`config.mk`:
```
export PLATFORM = ihp-sg13g2
export DESIGN_NAME = wb_cache_arbiter
export DESIGN_NICKNAME = d
export VERILOG_FILES = /design/src/rtl/sysnum_wb_pkg.sv /design/src/rtl/wb_cache_arbiter.sv
export SDC_FILE = /design/constraint.sdc
export NUM_CORES = 1
export LEC_CHECK = 0
export ABC_AREA = 1
export ABC_CLOCK_PERIOD_IN_PS = 1250
export BUFFER_PORTS_ARGS = -buffer_cell sg13g2_buf_2
export CAP_MARGIN = 20
export CELL_PAD_IN_SITES_DETAIL_PLACEMENT = 1
export CELL_PAD_IN_SITES_GLOBAL_PLACEMENT = 1
export CORE_ASPECT_RATIO = 1.5
export CORE_MARGIN = 17
export CORE_UTILIZATION = 20
export CTS_BUF_LIST = sg13g2_buf_2
export CTS_CLUSTER_DIAMETER = 30
export DETAILED_ROUTE_END_ITERATION = 10
export GPL_ROUTABILITY_DRIVEN = 0
export GPL_TIMING_DRIVEN = 1
export HOLD_SLACK_MARGIN = 0.03
export PLACE_DENSITY = 0.8
export SLEW_MARGIN = 20
export SYNTH_ARGS = -nofsm -noshare
export SYNTH_HDL_FRONTEND = slang
export SYNTH_SLANG_ARGS = --single-unit
```
`constraint.sdc`:
```
create_clock -name i_clk -period 1.25 [get_ports i_clk]
set_input_delay 0.0625 -clock i_clk [delete_from_list [all_inputs] [get_ports i_clk]]
set_output_delay 0.0625 -clock i_clk [all_outputs]
set_load 0.005 [all_outputs]
```
`src/rtl/sysnum_wb_pkg.sv`:
```
// Shared types for the cache-side Wishbone arbiter.
//   arb_state_t : arbiter FSM state (idle, owned by A, owned by B, timed-out abort)
//   arb_port_t  : requesting master identity (A = icache, B = dcache)
package sysnum_wb_pkg;

    typedef enum logic [1:0] {
        ARB_IDLE,
        ARB_OWN_A,
        ARB_OWN_B,
        ARB_ABORT
    } arb_state_t;

    typedef enum logic {
        PORT_A,
        PORT_B
    } arb_port_t;

endpackage

```
`src/rtl/wb_cache_arbiter.sv`:
```
// wb_cache_arbiter
//   Shares one pipelined Wishbone master port between the icache (port A) and
//   the dcache (port B). One owner per bus cycle, round-robin on contention,
//   one idle bubble between grants, and a bus-timeout abort for a hung owner.
// Ports
//   i_clk, i_reset               clock, synchronous active-high reset
//   i_a_* / o_a_*                port A master request / response
//   i_b_* / o_b_*                port B master request / response
//   o_wb_* / i_wb_*              downstream master request / slave response
module wb_cache_arbiter
    import sysnum_wb_pkg::*;
#(
    parameter int XLEN    = 32,
    parameter int TIMEOUT = 256
) (
    input  logic              i_clk,
    input  logic              i_reset,
    input  logic              i_a_cyc,
    input  logic              i_a_stb,
    input  logic              i_a_we,
    input  logic [XLEN-1:0]   i_a_addr,
    input  logic [XLEN-1:0]   i_a_data,
    input  logic [XLEN/8-1:0] i_a_sel,
    output logic              o_a_stall,
    output logic              o_a_ack,
    output logic              o_a_err,
    output logic [XLEN-1:0]   o_a_data,
    input  logic              i_b_cyc,
    input  logic              i_b_stb,
    input  logic              i_b_we,
    input  logic [XLEN-1:0]   i_b_addr,
    input  logic [XLEN-1:0]   i_b_data,
    input  logic [XLEN/8-1:0] i_b_sel,
    output logic              o_b_stall,
    output logic              o_b_ack,
    output logic              o_b_err,
    output logic [XLEN-1:0]   o_b_data,
    output logic              o_wb_cyc,
    output logic              o_wb_stb,
    output logic              o_wb_we,
    output logic [XLEN-1:0]   o_wb_addr,
    output logic [XLEN-1:0]   o_wb_data,
    output logic [XLEN/8-1:0] o_wb_sel,
    input  logic              i_wb_stall,
    input  logic              i_wb_ack,
    input  logic              i_wb_err,
    input  logic [XLEN-1:0]   i_wb_data
);

    localparam int            CW       = $clog2(TIMEOUT) + 1;
    localparam logic [CW-1:0] CNT_LAST = CW'(TIMEOUT - 1);

    arb_state_t    state_q, state_d;
    // Written at grant time, so it names the current owner while in OWN/ABORT
    // and the most recent owner while in IDLE -- the round-robin reference.
    arb_port_t     last_owner_q, last_owner_d;
    logic [CW-1:0] cnt_q, cnt_d;

    logic own_a, own_b, active, owner_cyc, timeout, pass;

    always_comb begin
        // Reset gates ownership immediately so a bus cycle is dropped in the
        // very cycle reset is sampled, not one cycle later.
        own_a     = !i_reset && (state_q == ARB_OWN_A);
        own_b     = !i_reset && (state_q == ARB_OWN_B);
        active    = own_a || own_b;
        owner_cyc = (last_owner_q == PORT_A) ? i_a_cyc : i_b_cyc;
        // Only a live bus cycle can time out; a dropping owner just releases.
        timeout   = active && owner_cyc && (cnt_q == CNT_LAST);
        pass      = active && !timeout;
    end

    // Request mux: downstream sees only the owner, and nothing on timeout.
    always_comb begin
        o_wb_cyc  = 1'b0;
        o_wb_stb  = 1'b0;
        o_wb_we   = 1'b0;
        o_wb_addr = '0;
        o_wb_data = '0;
        o_wb_sel  = '0;
        if (pass && own_a) begin
            o_wb_cyc  = i_a_cyc;
            o_wb_stb  = i_a_stb;
            o_wb_we   = i_a_we;
            o_wb_addr = i_a_addr;
            o_wb_data = i_a_data;
            o_wb_sel  = i_a_sel;
        end else if (pass && own_b) begin
            o_wb_cyc  = i_b_cyc;
            o_wb_stb  = i_b_stb;
            o_wb_we   = i_b_we;
            o_wb_addr = i_b_addr;
            o_wb_data = i_b_data;
            o_wb_sel  = i_b_sel;
        end
    end

    // Response routing: slave ack/err go to the owner only; the timeout cycle
    // replaces them with a local error and keeps the owner stalled.
    always_comb begin
        o_a_stall = 1'b1;
        o_a_ack   = 1'b0;
        o_a_err   = 1'b0;
        o_b_stall = 1'b1;
        o_b_ack   = 1'b0;
        o_b_err   = 1'b0;
        o_a_data  = i_wb_data;
        o_b_data  = i_wb_data;
        if (own_a) begin
            if (timeout) begin
                o_a_err = 1'b1;
            end else begin
                o_a_stall = i_wb_stall;
                o_a_ack   = i_wb_ack;
                o_a_err   = i_wb_err;
            end
        end
        if (own_b) begin
            if (timeout) begin
                o_b_err = 1'b1;
            end else begin
                o_b_stall = i_wb_stall;
                o_b_ack   = i_wb_ack;
                o_b_err   = i_wb_err;
            end
        end
    end

    always_comb begin
        state_d      = state_q;
        last_owner_d = last_owner_q;
        cnt_d        = cnt_q;
        case (state_q)
            ARB_IDLE: begin
                cnt_d = '0;
                if (i_a_cyc && i_b_cyc) begin
                    last_owner_d = (last_owner_q == PORT_A) ? PORT_B : PORT_A;
                    state_d      = (last_owner_q == PORT_A) ? ARB_OWN_B : ARB_OWN_A;
                end else if (i_a_cyc) begin
                    last_owner_d = PORT_A;
                    state_d      = ARB_OWN_A;
                end else if (i_b_cyc) begin
                    last_owner_d = PORT_B;
                    state_d      = ARB_OWN_B;
                end
            end
            ARB_OWN_A, ARB_OWN_B: begin
                if (!owner_cyc) begin
                    state_d = ARB_IDLE;
                end else if (timeout) begin
                    state_d = ARB_ABORT;
                end else if (i_wb_ack || i_wb_err) begin
                    cnt_d = '0;
                end else begin
                    cnt_d = cnt_q + 1'b1;
                end
            end
            ARB_ABORT: begin
                cnt_d = '0;
                if (!owner_cyc) state_d = ARB_IDLE;
            end
            default: state_d = ARB_IDLE;
        endcase
    end

    always_ff @(posedge i_clk) begin
        if (i_reset) begin
            state_q      <= ARB_IDLE;
            last_owner_q <= PORT_A;
            cnt_q        <= '0;
        end else begin
            state_q      <= state_d;
            last_owner_q <= last_owner_d;
            cnt_q        <= cnt_d;
        end
    end

endmodule

```
==> metrics.txt, run 1 <==
post-route ant nets=0; Tap Count=0; GRT busiest layer=Metal2; post-synth top area share=18.2%; Cells after Synth=409; sequential area share after synthesis=14.1%; fraction of layout cells with a size suffix above 1=54.8%; Metal2 Use GR=16.8%; clock share of power=5.5%; startpoint types=flop; final net count=834; violated checks=negative setup slack; Area Overhead vs Synth=63.8%; DRC errors left=0; number of fill cells=1,683; drt first pass iters=4; vias after detailed routing=3,028; vias in the first global route=3,346; WL final=16,500 µm; Sw Pwr=868 µW; CTS sink cnt=12; H-Tree Depth=1; final worst path period share=133%; Post-Syn Area=0.00418 mm²; Worst Skew=0.00414 ns; Tot GR Track Use=6.68%; # IOs=320; Inserted Diodes=0; design area=0.00685 mm²; initial antenna violation count=0; Initial Utilization=20.5%; vias per cell=4.64; fin. max-slew vios=0; FP Rows=46; Top FF cell, synth=dfrbpq_1; DIE AREA=0.0321 mm²; Avg WL per Cell=25.2 µm; Slew headroom=91.8%; number of synthesis warnings=1; largest net degree at the start of global routing=9; Synth cell types=23; main combinational cell family by area after synthesis=buffers and inverters; crit-path max FO=8; peak supply drop=9950 µV; Longest Clk Path Bufs=2; DRT iter0 DRCs=116; CTS Buf Count=3; setup_tns=-30.39 ns; PortBufs=223; Req. time, crit path=1.19 ns; core area=0.0204 mm²; max-fanout violation count=0; placed insts=618; first-pass GRT wire length=24,100 µm; Pleak=0.827 µW; unrepaired setup endpoints after global routing=yes; setup ws final=-0.412 ns; Simple-Gate Fraction of Synth Area=30.0%; Comb power frac=70.1%; multi-input logic area=0.00216 mm²; final setup violation count=88; outcome=complete, but fails checks; hold-fix buffer count after cts=0; Slew @ Worst Pin=0.205 ns; CP Capture Type=output pin; non-filler cells, final=653; Register Area=591 µm²; Metal3 usage=10.6%; worst hold path type=input port to flop; register bit count reported by yosys=12; synth top area cells=nand2_2 18%, o21ai_1 17%, dfrbpq_1 14%; clk slew on worst S/H paths=0.07 ns; pwr dens=355 mW/mm²; post-synthesis compound-gate area fraction=19.7%; mux contribution to synthesized area=0%; post-synth top area cell=nand2_2; xor and xnor fraction of the mapped netlist area=0.347%; Max Clk Rate=602 MHz; Int Power=1560 µW; CTS tree=done; Die Wd=152 µm; setup slack after placement=-0.125 ns; critical path type=flop to output pin; GRT overflow=0; total power=2430 µW; count of final hold-check violations=0; fin crit period=1.66 ns; CTS root buf=buf_2; Worst-Skew Late Latency=0.18 ns; Die H=211 µm; sequential share of power=24.3%; Placed Area=0.00599 mm²; critical path arrival=1.60 ns; switching share of power=35.7%; Max-Cap Viols=0; Detailed Place HPWL=13,800 µm; syn_area_per_cell=10.2 µm²; Metal4 Track Usage GR=0.0143%
==> kinds of logic after synthesis <==
kind of cell / Yosys count
buffers and inverters: 176
and+or+nand+nor: 129
AOI/OAI and AO/OA: 90
DFF: 12
xor gates and xnor gates: 1
other: 1
==> Yosys cell counts (2+ instances only) <==
master and number:
dfrbpq_1 12, nor3_1 9, nand3_1 8, buf_16 8, nor3_2 2, nand2_1 16, nor2_1 19, o21ai_1 77
buf_1 64, inv_2 2, a21oi_1 12, nand2_2 70, buf_4 9, inv_1 92
==> layout by cell type, fill, tap and decap left out <==
cell and n:
nand3_1 8, a21oi_2 1, xnor2_1 1, buf_1 49, and2_1 1, nand2b_1 1, a221oi_1 1, nor2b_1 1
and2_2 1, buf_4 2, a21oi_1 11, tiehi 12, nor2_1 16, buf_8 19, nor2_2 3, inv_2 1
o21ai_1 77, nand2_1 9, nand2_2 77, inv_1 92, nor3_1 5, nor3_2 6, buf_2 233, dfrbpq_1 10
dfrbpq_2 2, buf_16 12, nand3b_1 1, inv_4 1
==> repair_timing <==
item	CTS	global route
pin swaps	11	4
gates cloned	0	0
setup endpoints to repair	85	88
setup buffers	48	8
gates resized for setup	54	22
==> per-layer routing <==
metal,part of all wire [%],wire length [µm],vias up
Metal1,-,-,1657
Metal2,54,8940,1333
Metal3,44,7260,38
Metal4,1.7,280,0
Metal5,0,0,-
==> cell type report <==
class / instances / share of cell area, %
repair buffers: 312 / 50.6
multi-input cells: 220 / 31.5
flip-flops and latches: 12 / 8.64
inverters: 94 / 7.58
tie cells: 12 / 1.27
clock buffers: 3 / 0.397
==> critical path: stages (launching register included) <==
cell	delay (ns)
dfrbpq_2	0.21
nand2_2	0.07
nor3_2	0.11
nand3_1	0.18
nor3_2	0.14
nand3_1	0.12
buf_2	0.11
nand2_2	0.06
buf_8	0.10
buf_1	0.09
buf_8	0.08
o21ai_1	0.05
buf_2	0.09
==> power by group through the flow <==
stage	combinational, µW	sequential, µW	clock (µW)
floorplan	788	609	0
global placement	1350	600	0
detailed placement	1370	601	0
CTS	1640	590	134
global route	1860	593	154
finish	1710	592	135
==> registers in the layout (all words and copies together) (netlist names) <==
name and cells:
cnt_q 9, last_owner_q 1, state_q 2
==> worst paths after layout <==
kind / start / to / slack [ns] / depth (start not counted)
worst max-delay path: cnt_q[1] / o_wb_addr[19] / -0.41 / 12
worst min-delay path: i_reset / state_q[0] / 0.05 / 2
worst max register to register: cnt_q[1] / cnt_q[0] / -0.29 / 12
worst min register to register: cnt_q[8] / cnt_q[8] / 0.31 / 2
==> metrics by stage <==
step	util (%)	hold slack, ns
final	33.5	0.0496
after global routing	33.5	0.0422
after CTS	33.2	0.0485
after detailed placement	29.3	0.125
after global placement	29.3	0.125
after floorplan	-	0.178
Power figures use the tool's default switching activity.
==> run 2: changes to the inputs <==
--- a/config.mk
+++ b/config.mk
@@ -5,7 +5,6 @@
 export SDC_FILE = /design/constraint.sdc
 export NUM_CORES = 1
 export LEC_CHECK = 0
-export ABC_AREA = 1
 export ABC_CLOCK_PERIOD_IN_PS = 1250
 export BUFFER_PORTS_ARGS = -buffer_cell sg13g2_buf_2
 export CAP_MARGIN = 20
@@ -20,7 +19,7 @@
 export GPL_ROUTABILITY_DRIVEN = 0
 export GPL_TIMING_DRIVEN = 1
 export HOLD_SLACK_MARGIN = 0.03
-export PLACE_DENSITY = 0.8
+export PLACE_DENSITY = 0.82
 export SLEW_MARGIN = 20
 export SYNTH_ARGS = -nofsm -noshare
 export SYNTH_HDL_FRONTEND = slang
==> metrics.txt, run 2 <==
peak supply drop=3170 µV (-68%); syn_area_per_cell=9.70 µm² (-5.1%); final worst path period share=104% (-29 points); Worst Skew=0.00241 ns (-0.00173 ns); Max Clk Rate=772 MHz (+28%); final setup violation count=69 (-22%); Slowest-stage cell, CP=dfrbpq_2; startpoint types=flop; Tap Count=0 (unchanged); max-fanout violation count=0 (unchanged); post-route ant nets=0 (unchanged); Synth cell types=26 (+13%); register bit count reported by yosys=12 (unchanged); unrepaired setup endpoints after global routing=yes; worst hold path type=input port to output pin; post-synth top area cell=nand2_1; critical path type=flop to output pin; Worst-Skew Late Latency=0.17 ns (about the same); Cells after Synth=419 (+2.4%); H-Tree Depth=1 (unchanged); core area=0.0197 mm² (-3.8%); Metal4 Track Usage GR=0.0864% (+0.072 points); WL final=17,900 µm (+8.5%); biggest regs=cnt_q (9), state_q (2), last_owner_q (1); clk slew on worst S/H paths=0.07 ns (about the same); Top reg by flops=cnt_q; setup_tns=-1.58 ns (+28.81 ns); vias per cell=5.20 (+12%); PortBufs=223 (unchanged); initial antenna violation count=0 (unchanged); most common cell after layout, fill and taps aside=buf_2; Max-Cap Viols=0 (unchanged); CTS sink cnt=12 (unchanged); Inserted Diodes=0 (unchanged); vias in the first global route=3,484 (+4.1%); reg2reg setup slack=0.05 ns (+0.34 ns); design area=0.00668 mm² (-2.5%); fin. max-slew vios=0 (unchanged); pwr dens=253 mW/mm² (-29%); DRC errors left=0 (unchanged); first-pass GRT wire length=24,500 µm (+1.5%); CP max stage delay=0.20 ns (about the same); number of fill cells=1,624 (-3.5%); Die Wd=150 µm (-1.1%); Slew @ Worst Pin=0.236 ns (+0.0307 ns); Initial Utilization=20.7% (+0.21 points); Avg WL per Cell=28.2 µm (+12%); Longest Clk Path Bufs=2 (unchanged); CTS Buf Count=3 (unchanged); Post-Syn Area=0.00407 mm² (-2.8%); Area Overhead vs Synth=64.2%; DIE AREA=0.0314 mm² (-2.2%); post-synth top area share=26.6% (+8.4 points); FP Rows=45 (-2.2%); Detailed Place HPWL=15,100 µm (+9.7%); setup ws final=-0.0460 ns (+0.366 ns); final net count=815 (-2.3%); GRT overflow=0 (unchanged); Pleak=0.777 µW (-6.0%); drt first pass iters=4 (unchanged); worst-path cell chain=nand3_1, nor4_2, a21o_2, buf_8, buf_16, a21oi_1, buf_2; crit-path max FO=8 (unchanged); Metal2 Use GR=16.1% (-0.72 points); CTS tree=done; hold-fix buffer count after cts=0 (unchanged); GRT busiest layer=Metal2; Top FF cell, synth=dfrbpq_1; DRT iter0 DRCs=137 (+18%); fraction of layout cells with a size suffix above 1=50.8% (-4.0 points); violated checks=negative setup slack; max FFs per register=9 (unchanged); most frequent cells after synthesis=149 x nand2_1, 85 x a21oi_1, 83 x buf_1; count of final hold-check violations=0 (unchanged); Tot GR Track Use=6.86% (+0.18 points); commonest cells after routing, fill and taps aside=238 x buf_2, 149 x nand2_1, 51 x a21oi_2, 38 x buf_1, 34 x a21oi_1; CTS root buf=buf_2; Req. time, crit path=1.19 ns (about the same); count leader, synth=nand2_1; vias after detailed routing=3,298 (+8.9%); Metal3 usage=11.7% (+1.1 points); outcome=complete, but fails checks; Die H=209 µm (-1.2%); sequential area share after synthesis=14.5% (+0.40 points); CP Capture Type=output pin; # IOs=320 (unchanged); synth top area cells=nand2_1 27%, a21oi_1 19%, buf_1 15%; critical path arrival=1.23 ns (-0.37 ns); fin crit period=1.30 ns (-0.366 ns); largest net degree at the start of global routing=9 (unchanged); Placed Area=0.00590 mm² (-1.4%); Slew headroom=90.6% (-1.2 points); number of synthesis warnings=1 (unchanged)
## run 2: worst paths after layout
path	startpoint	end	cells past startpoint
hold / removal	i_wb_data[15]	o_b_data[15]	0
setup / recovery	cnt_q[0]	o_wb_addr[1]	7
hold reg to reg	cnt_q[8]	cnt_q[8]	2
setup reg to reg	cnt_q[0]	cnt_q[2]	7
## run 2: cells by family after synthesis
kind of cell	share of synthesized area, %
AOI/OAI and AO/OA	23.6
DFF	14.5
other	0.178
muxes	0.446
xor gates and xnor gates	0.357
and+or+nand+nor	39.8
buffers and inverters	21.2
## run 2: layout make-up
class | count | area [µm²] | area share (%)
clock buffer | 3 | 27.2 | 0.408
sequential | 12 | 595 | 8.91
inverter | 7 | 38.1 | 0.571
multi-input combinational | 306 | 2920 | 43.7
tie | 12 | 87.1 | 1.30
timing repair buffer | 294 | 3010 | 45.1
## run 2: critical path, delay by kind of cell, from the launching register on
| family | cells | cell delay (ns) |
|---|---|---|
| and+or+nand+nor | 2 | 0.33 |
| buffers and inverters | 3 | 0.29 |
| AOI/OAI and AO/OA | 2 | 0.23 |
| DFF | 1 | 0.20 |
## run 2: through the flow
stage | setup WS (ns) | hold slack [ns] | cells | power (µW) | utilization (%)
after global routing | -0.142 | 0.125 | 634 | 1800 | 33.9
after floorplan | 0.115 | 0.178 | 430 | 995 | -
after detailed placement | 0.0425 | 0.125 | 618 | 1430 | 30.0
after CTS | -0.0431 | 0.125 | 629 | 1600 | 31.5
after global placement | 0.0864 | 0.125 | 618 | 1420 | 30.0
final | -0.0460 | 0.125 | 634 | 1690 | 33.9
## run 2: timing repair
item / in CTS / in global routing
gates resized for setup: 37 / 65
setup buffers: 8 / 8
pin swaps: 4 / 10
endpoints found under the hold margin: 0 / 0
setup endpoints to repair: 77 / 85
## run 2: per-layer routing
| metal | wire length (µm) | vias up |
|---|---|---|
| Metal1 | - | 1748 |
| Metal2 | 9000 | 1507 |
| Metal3 | 8550 | 43 |
| Metal4 | 332 | 0 |
| Metal5 | 0 | - |
## run 2: where the power goes
group	internal [µW]	switching [µW]
registers	536	11.4
clock network	48.3	82.9
logic	509	499
total	1090	593
==> run 3: changes to the inputs <==
--- a/config.mk
+++ b/config.mk
@@ -10,7 +10,7 @@
 export CAP_MARGIN = 20
 export CELL_PAD_IN_SITES_DETAIL_PLACEMENT = 1
 export CELL_PAD_IN_SITES_GLOBAL_PLACEMENT = 1
-export CORE_ASPECT_RATIO = 1.5
+export CORE_ASPECT_RATIO = 1.4
 export CORE_MARGIN = 17
 export CORE_UTILIZATION = 20
 export CTS_BUF_LIST = sg13g2_buf_2
==> metrics.txt, run 3 (synthesis results as in run 2) <==
setup slack after placement=-0.0253 ns (-0.0679 ns); setup_tns=-1.19 ns (+0.383 ns); GRT overflow=0 (unchanged); final setup violation count=70 (+1.4%); Top reg by flops=cnt_q; count of final hold-check violations=0 (unchanged); Worst-Skew Late Latency=0.17 ns (about the same); fin. max-slew vios=0 (unchanged); Slew headroom=90.5% (-0.14 points); worst hold path type=input port to output pin; Slew @ Worst Pin=0.239 ns (+0.00348 ns); Pleak=0.793 µW (+2.1%); critical path arrival=1.24 ns (about the same); final worst path period share=104% (+0.23 points); WL final=18,800 µm (+5.4%); DRT iter0 DRCs=154 (+12%); number of fill cells=1,611 (-0.80%); final net count=816 (+0.12%); Placed Area=0.00584 mm² (-1.0%); commonest cells after routing, fill and taps aside=234 x buf_2, 149 x nand2_1, 63 x a21oi_2, 41 x buf_1, 22 x a21oi_1; CTS Buf Count=3 (unchanged); Metal3 WL post-DR=8310 µm (-2.9%); wl on Metal2=10,100 µm (+12%); core area=0.0200 mm² (+1.4%); first-pass GRT wire length=26,100 µm (+6.7%); vias in the first global route=3,370 (-3.3%); biggest regs=cnt_q (9), state_q (2), last_owner_q (1); drt first pass iters=4 (unchanged); fin crit period=1.30 ns (+0.00282 ns); pwr dens=250 mW/mm² (-1.1%); startpoint types=flop; max-fanout violation count=0 (unchanged); Worst Skew=0.00441 ns (+0.00200 ns); Area Overhead vs Synth=68.0%; critical path type=flop to output pin; Die Wd=155 µm (+2.7%); # IOs=320 (unchanged); CTS sink cnt=12 (unchanged); initial antenna violation count=0 (unchanged); placed insts=619 (+0.16%); vias after detailed routing=3,414 (+3.5%); multi-input logic area=0.00298 mm² (+2.1%); Tap Count=0 (unchanged); Req. time, crit path=1.19 ns (about the same); FP Rows=44 (-2.2%); CTS root buf=buf_2; max FFs per register=9 (unchanged); total power=1710 µW (+1.2%); Register Area=597 µm² (+0.30%); CP Capture Type=output pin; largest net degree at the start of global routing=9 (unchanged); unrepaired setup endpoints after global routing=yes; setup ws final=-0.0488 ns (-0.00282 ns); Inserted Diodes=0 (unchanged); Max Clk Rate=770 MHz (-0.22%); post-route ant nets=0 (unchanged); PortBufs=223 (unchanged); Avg WL per Cell=29.7 µm (+5.2%); fraction of layout cells with a size suffix above 1=52.4% (+1.7 points); Die H=203 µm (-2.8%); non-filler cells, final=635 (+0.16%); hold-fix buffer count after cts=0 (unchanged); Initial Utilization=20.4% (-0.29 points); Max-Cap Viols=0 (unchanged); violated checks=negative setup slack; most common cell after layout, fill and taps aside=buf_2; H-Tree Depth=1 (unchanged); DIE AREA=0.0313 mm² (-0.20%); CTS tree=done; Detailed Place HPWL=15,300 µm (+0.77%); peak supply drop=2480 µV (-22%); clk slew on worst S/H paths=0.07 ns (about the same); crit-path max FO=8 (unchanged); design area=0.00683 mm² (+2.3%); vias per cell=5.38 (+3.4%); outcome=complete, but fails checks; Longest Clk Path Bufs=2 (unchanged); DR WL Metal4=447 µm (+35%); DRC errors left=0 (unchanged); Tot GR Track Use=7.36% (+0.50 points)
[run 3: per-layer routing]
metal   track usage [%]  share of wire [%]
Metal3             11.5                 44
Metal4            0.157                2.4
Metal2             18.5                 54
Metal5                0                  0
[run 3: worst paths after layout]
path	from	to	slack (ns)	depth (start not counted)
max	cnt_q[2]	o_wb_addr[14]	-0.05	7
min	i_wb_data[10]	o_a_data[10]	0.13	0
max reg2reg	cnt_q[2]	cnt_q[3]	0.08	7
min reg2reg	cnt_q[8]	cnt_q[8]	0.30	2
[run 3: timing repair]
item                       CTS  global route
resized for setup           77            52
pin swaps                    6             8
setup endpoints to repair   77            84
setup buffers               13             4
[run 3: stage by stage]
| step | hold slack (ns) | util, % |
|---|---|---|
| floorplan | 0.178 | - |
| global placement | 0.125 | 29.3 |
| detailed placement | 0.125 | 29.3 |
| CTS | 0.125 | 32.3 |
| global route | 0.125 | 34.2 |
| finish | 0.125 | 34.2 |
[run 3: area by class of cell]
type / instances / area share (%)
timing repair buffer: 295 / 45.4
inverter: 7 / 0.558
sequential: 12 / 8.74
multi-input combinational: 306 / 43.6
clock buffer: 3 / 0.398
tie: 12 / 1.27
[run 3: where the power goes]
part	switching, µW	internal (µW)
Clock	80.0	48.2
Combinational	521	509
Sequential	11.3	536
[run 3: worst max-delay path: stages, from the launching register on]
cell      delay (ns)
dfrbpq_2        0.21
nand3_1         0.14
nor4_2          0.18
a21o_2          0.19
buf_8           0.12
buf_8           0.08
a21oi_1         0.04
buf_2           0.10
